--- config.mk ---
export PLATFORM = ihp-sg13g2
export DESIGN_NAME = onehot_strobe_gen
export DESIGN_NICKNAME = d
export VERILOG_FILES = /design/src/rtl/onehot_strobe_gen_pkg.sv /design/src/rtl/onehot_strobe_gen_strobe_timer.sv /design/src/rtl/onehot_strobe_gen.sv
export SDC_FILE = /design/constraint.sdc
export NUM_CORES = 1
export LEC_CHECK = 0
export ABC_AREA = 1
export BUFFER_PORTS_ARGS = -buffer_cell sg13g2_buf_2
export CORE_AREA = 18 18 81 84
export CTS_CLUSTER_SIZE = 8
export DETAILED_ROUTE_END_ITERATION = 10
export DIE_AREA = 0 0 99 102
export GPL_ROUTABILITY_DRIVEN = 0
export PLACE_DENSITY = 0.6
export SYNTH_ARGS = -nofsm -noshare
export SYNTH_HDL_FRONTEND = slang
export SYNTH_HIERARCHICAL = 1
export SYNTH_SLANG_ARGS = --single-unit
--- constraint.sdc ---
create_clock -name clk -period 1.3 [get_ports clk]
set_clock_uncertainty 0.1 [all_clocks]
set_input_delay 0.13 -clock clk [delete_from_list [all_inputs] [get_ports clk]]
set_output_delay 0.13 -clock clk [all_outputs]
set_load 0.01 [all_outputs]
--- src/rtl/onehot_strobe_gen_pkg.sv ---
// Shared types and helpers for the one-hot strobe generator.
package onehot_strobe_gen_pkg;

  localparam int DEF_IDX_W = 2;
  localparam int DEF_OH_W  = 1 << DEF_IDX_W;

  typedef enum logic [1:0] {
    IDLE  = 2'd0,
    DRIVE = 2'd1,
    GAP   = 2'd2
  } state_e;

  // Index to one-hot select word at the default bus width.
  function automatic logic [DEF_OH_W-1:0] onehot_of(input logic [DEF_IDX_W-1:0] idx);
    return DEF_OH_W'(1) << idx;
  endfunction

  // Timer width wide enough to hold the larger of the two load values.
  function automatic int timer_width(input int hold, input int gap);
    int m;
    m = (hold > gap) ? hold : gap;
    return (m < 1) ? 1 : $clog2(m + 1);
  endfunction

endpackage

--- src/rtl/onehot_strobe_gen_strobe_timer.sv ---
// Loadable down-counter with a zero flag; shared by the DRIVE and GAP phases.
module onehot_strobe_gen_strobe_timer #(
  parameter int CNT_W = 3
) (
  input  logic             clk,
  input  logic             rst_n,
  input  logic             load_i,
  input  logic [CNT_W-1:0] load_val_i,
  input  logic             en_i,
  output logic             zero_o
);

  logic [CNT_W-1:0] cnt_q, cnt_d;

  // Load takes priority; otherwise count down while enabled, saturating at zero.
  always_comb begin
    // NOTE: cnt_d gets a default before any condition so every path assigns it and no latch is inferred.
    cnt_d = cnt_q;
    if (load_i) begin
      cnt_d = load_val_i;
    end else if (en_i && (cnt_q != '0)) begin
      cnt_d = cnt_q - CNT_W'(1);
    end
  end

  // Counter register.
  always_ff @(posedge clk) begin
    // NOTE: state is updated with non-blocking assignments so every register sees pre-edge values.
    if (!rst_n) begin
      cnt_q <= '0;
    end else begin
      cnt_q <= cnt_d;
    end
  end

  assign zero_o = (cnt_q == '0);

endmodule

--- src/rtl/onehot_strobe_gen.sv ---
// Accepts a channel index over valid/ready, drives a registered one-hot strobe
// for HOLD_CYCLES cycles, then enforces a GAP_CYCLES idle gap before the next
// request. Completion is flagged by done, cancellation by aborted.
module onehot_strobe_gen
  import onehot_strobe_gen_pkg::*;
#(
  parameter int IDX_W       = DEF_IDX_W,
  parameter int HOLD_CYCLES = 4,
  parameter int GAP_CYCLES  = 1
) (
  input  logic                  clk,
  input  logic                  rst_n,
  input  logic                  in_valid,
  input  logic [IDX_W-1:0]      in_idx,
  output logic                  in_ready,
  input  logic                  abort,
  output logic [(1<<IDX_W)-1:0] onehot,
  output logic                  active,
  output logic                  done,
  output logic                  aborted
);

  localparam int OH_W  = 1 << IDX_W;
  localparam int CNT_W = timer_width(HOLD_CYCLES, GAP_CYCLES);
  localparam logic [CNT_W-1:0] HOLD_LOAD = CNT_W'(HOLD_CYCLES - 1);
  localparam logic [CNT_W-1:0] GAP_LOAD  = (GAP_CYCLES > 0) ? CNT_W'(GAP_CYCLES - 1) : '0;
  localparam logic             HAS_GAP   = (GAP_CYCLES > 0);

  if (HOLD_CYCLES < 1) begin : g_bad_hold
    $error("onehot_strobe_gen: HOLD_CYCLES must be at least 1");
  end
  if (GAP_CYCLES < 0) begin : g_bad_gap
    $error("onehot_strobe_gen: GAP_CYCLES must not be negative");
  end

  state_e          state_q, state_d;
  logic [OH_W-1:0] onehot_q, onehot_d;
  logic            done_q, done_d;
  logic            aborted_q, aborted_d;
  logic [OH_W-1:0] req_onehot;
  logic            tmr_load, tmr_en, tmr_zero;
  logic [CNT_W-1:0] tmr_val;

  // The package decoder covers the default bus; other widths use a plain shift.
  if (IDX_W == DEF_IDX_W) begin : g_pkg_dec
    assign req_onehot = onehot_of(in_idx);
  end else begin : g_shift_dec
    assign req_onehot = OH_W'(1) << in_idx;
  end

  onehot_strobe_gen_strobe_timer #(
    .CNT_W (CNT_W)
  ) u_timer (
    .clk        (clk),
    .rst_n      (rst_n),
    .load_i     (tmr_load),
    .load_val_i (tmr_val),
    .en_i       (tmr_en),
    .zero_o     (tmr_zero)
  );

  assign in_ready = (state_q == IDLE);

  // Next-state, strobe and pulse decisions; abort beats normal completion.
  always_comb begin
    state_d   = state_q;
    onehot_d  = onehot_q;
    done_d    = 1'b0;
    aborted_d = 1'b0;
    tmr_load  = 1'b0;
    tmr_val   = '0;
    tmr_en    = 1'b0;
    case (state_q)
      IDLE: begin
        if (in_valid && in_ready) begin
          state_d  = DRIVE;
          onehot_d = req_onehot;
          tmr_load = 1'b1;
          tmr_val  = HOLD_LOAD;
        end
      end
      DRIVE: begin
        if (abort || tmr_zero) begin
          onehot_d  = '0;
          aborted_d = abort;
          done_d    = !abort;
          if (HAS_GAP) begin
            state_d  = GAP;
            tmr_load = 1'b1;
            tmr_val  = GAP_LOAD;
          end else begin
            state_d = IDLE;
          end
        end else begin
          tmr_en = 1'b1;
        end
      end
      GAP: begin
        if (tmr_zero) begin
          state_d = IDLE;
        end else begin
          tmr_en = 1'b1;
        end
      end
      default: begin
        state_d  = IDLE;
        onehot_d = '0;
      end
    endcase
  end

  // State, strobe and pulse registers; reset leaves no pending pulse.
  always_ff @(posedge clk) begin
    if (!rst_n) begin
      state_q   <= IDLE;
      onehot_q  <= '0;
      done_q    <= 1'b0;
      aborted_q <= 1'b0;
    end else begin
      state_q   <= state_d;
      onehot_q  <= onehot_d;
      done_q    <= done_d;
      aborted_q <= aborted_d;
    end
  end

  assign onehot  = onehot_q;
  assign active  = |onehot_q;
  assign done    = done_q;
  assign aborted = aborted_q;

endmodule
==> metrics <==
fin crit share 92.71%; IO Pins 14; synthesis-stage register bit count 11; slew at the pin with the worst max-slew slack 184.7 ps; TritonCTS clock tree built; die height 102 um; Overall Global Routing Usage 2.931%; Peak Freq 829.7 MHz; clock buffer count from CTS 3; chip width 99 um; routed len/inst 15.66 um; nets 130; vias per inst 4.545; initial core utilization 29.86%; CP required 1260 ps; DRT antenna net count 0; crit path kind in -> reg; CP Data Arrival Time 1160 ps; Core ar. 4010 sq um; vias post-DR 559; well tap count 0; Die ar. 10,100 sq um; fill count 279; register area share after synthesis 45.00%; DRT iter0 DRCs 25; # clock sinks 11; GRT overflow 0; status finished, final reports clean; Metal3 Use GR 4.051%; Final Instance Area 1459 sq um; drt drc 0; Syn Inst Count 92; initial antenna violation count 0; Hold WS 38.02 ps; number of global-route vias before repair 575; Metal4 Use GR 0%; Yosys warning total 4; min Tclk post-route 1205 ps; Placed Area 1388 sq um; first-pass GRT wire length 3.182 mm; Area Overhead vs Synth 21.82%; Site Rows 17; global-route Metal2 utilization 8.087%; relative slew slack 92.63%; Worst Hold Class in -> reg; Final Hold Vio Count 0; worst vdd ir 6276 uV; power per cell area 555.7 nW/um^2; Total Routed Length 1.926 mm; Root Driver buf_2; Max Root-Sink Buffers 2; ANT cells 0; post-synthesis area per instance 13.02 sq um; busiest grt layer Metal2; first-pass iteration count of the detailed router 4; Port Buffers 13; PnR Total Power 0.8107 mW; clk slew on worst S/H paths 70 ps; largest net degree at the start of global routing 8; Mapped Area 1198 sq um; CP Max Fanout 4; LEAKAGE 161.1 nW; max-cap violations 0; Clock Latency Late Sink 160 ps; max-fanout violation count 0; Setup crit start kind input pin; max-slew violation count 0; H-tree Lvls 1; share of layout cells above drive strength 1 26.02%; Synth cell types 20; CP endpoint kind flop; Setup violations, final 0; DP Wirelength 1.609 mm
-- synthesized netlist by cell type (all sizes together) --
library cell	number	area, sq um
o21ai	4	36.29
a21o	1	12.70
nor3	1	9.072
dfrbpq	11	538.9
nand3	6	54.43
tiehi	2	14.52
a21oi	6	59.88
nand2	23	185.1
nand4	1	10.89
inv	20	121.6
nor2	9	79.83
tielo	1	7.258
nor2b	6	58.06
nand2b	1	9.072
-- metrics by stage --
stage               TNS [ps]  util [%]  worst slack (ps)  cells
finish                     0     36.38             94.74    123
global placement           0     34.62             127.2    115
CTS                        0     35.84             83.86    120
floorplan                  0         -             245.9    101
detailed placement         0     34.62             118.8    115
global route          -17.78     36.38            -17.78    123
-- flip-flops by register name (all words and copies together), names as in the netlist --
| signal | flops |
|---|---|
| onehot | 4 |
| u_timer/cnt_q | 3 |
| state_q | 2 |
| aborted | 1 |
| done | 1 |
-- layer usage --
layer	wire length (um)	part of all wire (%)
Metal2	1140	59
Metal3	766	40
Metal4	19	0.99
Metal5	0	0
-- timing repair --
action | CTS | global route
setup endpoints to repair | 0 | 2
resized for setup | 0 | 0
hold buffers | 1 | 0
setup buffers | 0 | 3
endpoints found under the hold margin | 1 | 0
-- report_power, final --
group / internal (mW) / switching, mW
clock: 0.0485 / 0.0709
combinational: 0.0788 / 0.100
sequential: 0.498 / 0.0139
-- cell families after synthesis --
logic type	count (synthesis)	synth area share (%)
AND/OR/NAND/NOR	47	33.94
other	3	1.818
flip-flops	11	45.00
AO/OA/AOI/OAI	11	9.091
buffers and inverters	20	10.15
-- path summary, 6_finish.rpt --
check | from | depth (start not counted) | slack (ps) | end
setup reg to reg | u_timer/cnt_q[0]$_SDFFE_PN0P_ | 10 | 120 | u_timer/cnt_q[1]$_SDFFE_PN0P_
hold / removal | rst_n | 3 | 40 | state_q[0]$_SDFFE_PN0P_
setup / recovery | abort | 9 | 90 | u_timer/cnt_q[1]$_SDFFE_PN0P_
hold reg to reg | onehot[3]$_SDFFE_PN0P_ | 3 | 280 | onehot[3]$_SDFFE_PN0P_
-- layout by cell type (no fill, tap or decap), types with 4 or more instances in the layout --
cell type  Yosys  final
a21oi_1        5      5
buf_1          0      4
buf_2          0     16
dfrbpq_1      11     11
inv_1         15     16
inv_2          4      4
nand2_1       18     18
nand2_2        5      5
nand3_1        6      6
nor2_1         5      5
nor2_2         4      4
nor2b_1        5      5
o21ai_1        4      4
tiehi          2     11
-- worst max-delay path, cell delays in order --
cell,delay (ps)
dlygate4sd3_1,360
buf_2,90
nor2_1,100
o21ai_1,130
buf_1,100
nor3_1,110
nand2_1,80
nand2_2,40
nor2b_2,30
-- cell type report --
cell class | count | area [sq um] | area share, %
sequential | 11 | 538.9 | 36.94
tie | 12 | 87.09 | 5.970
multi-input combinational | 58 | 515.3 | 35.32
clock buffer | 3 | 27.22 | 1.866
inverter | 20 | 121.6 | 8.333
timing repair buffer | 18 | 163.3 | 11.19
clock inverter | 1 | 5.443 | 0.3731
Note: power is estimated with default switching activity, not from simulation.
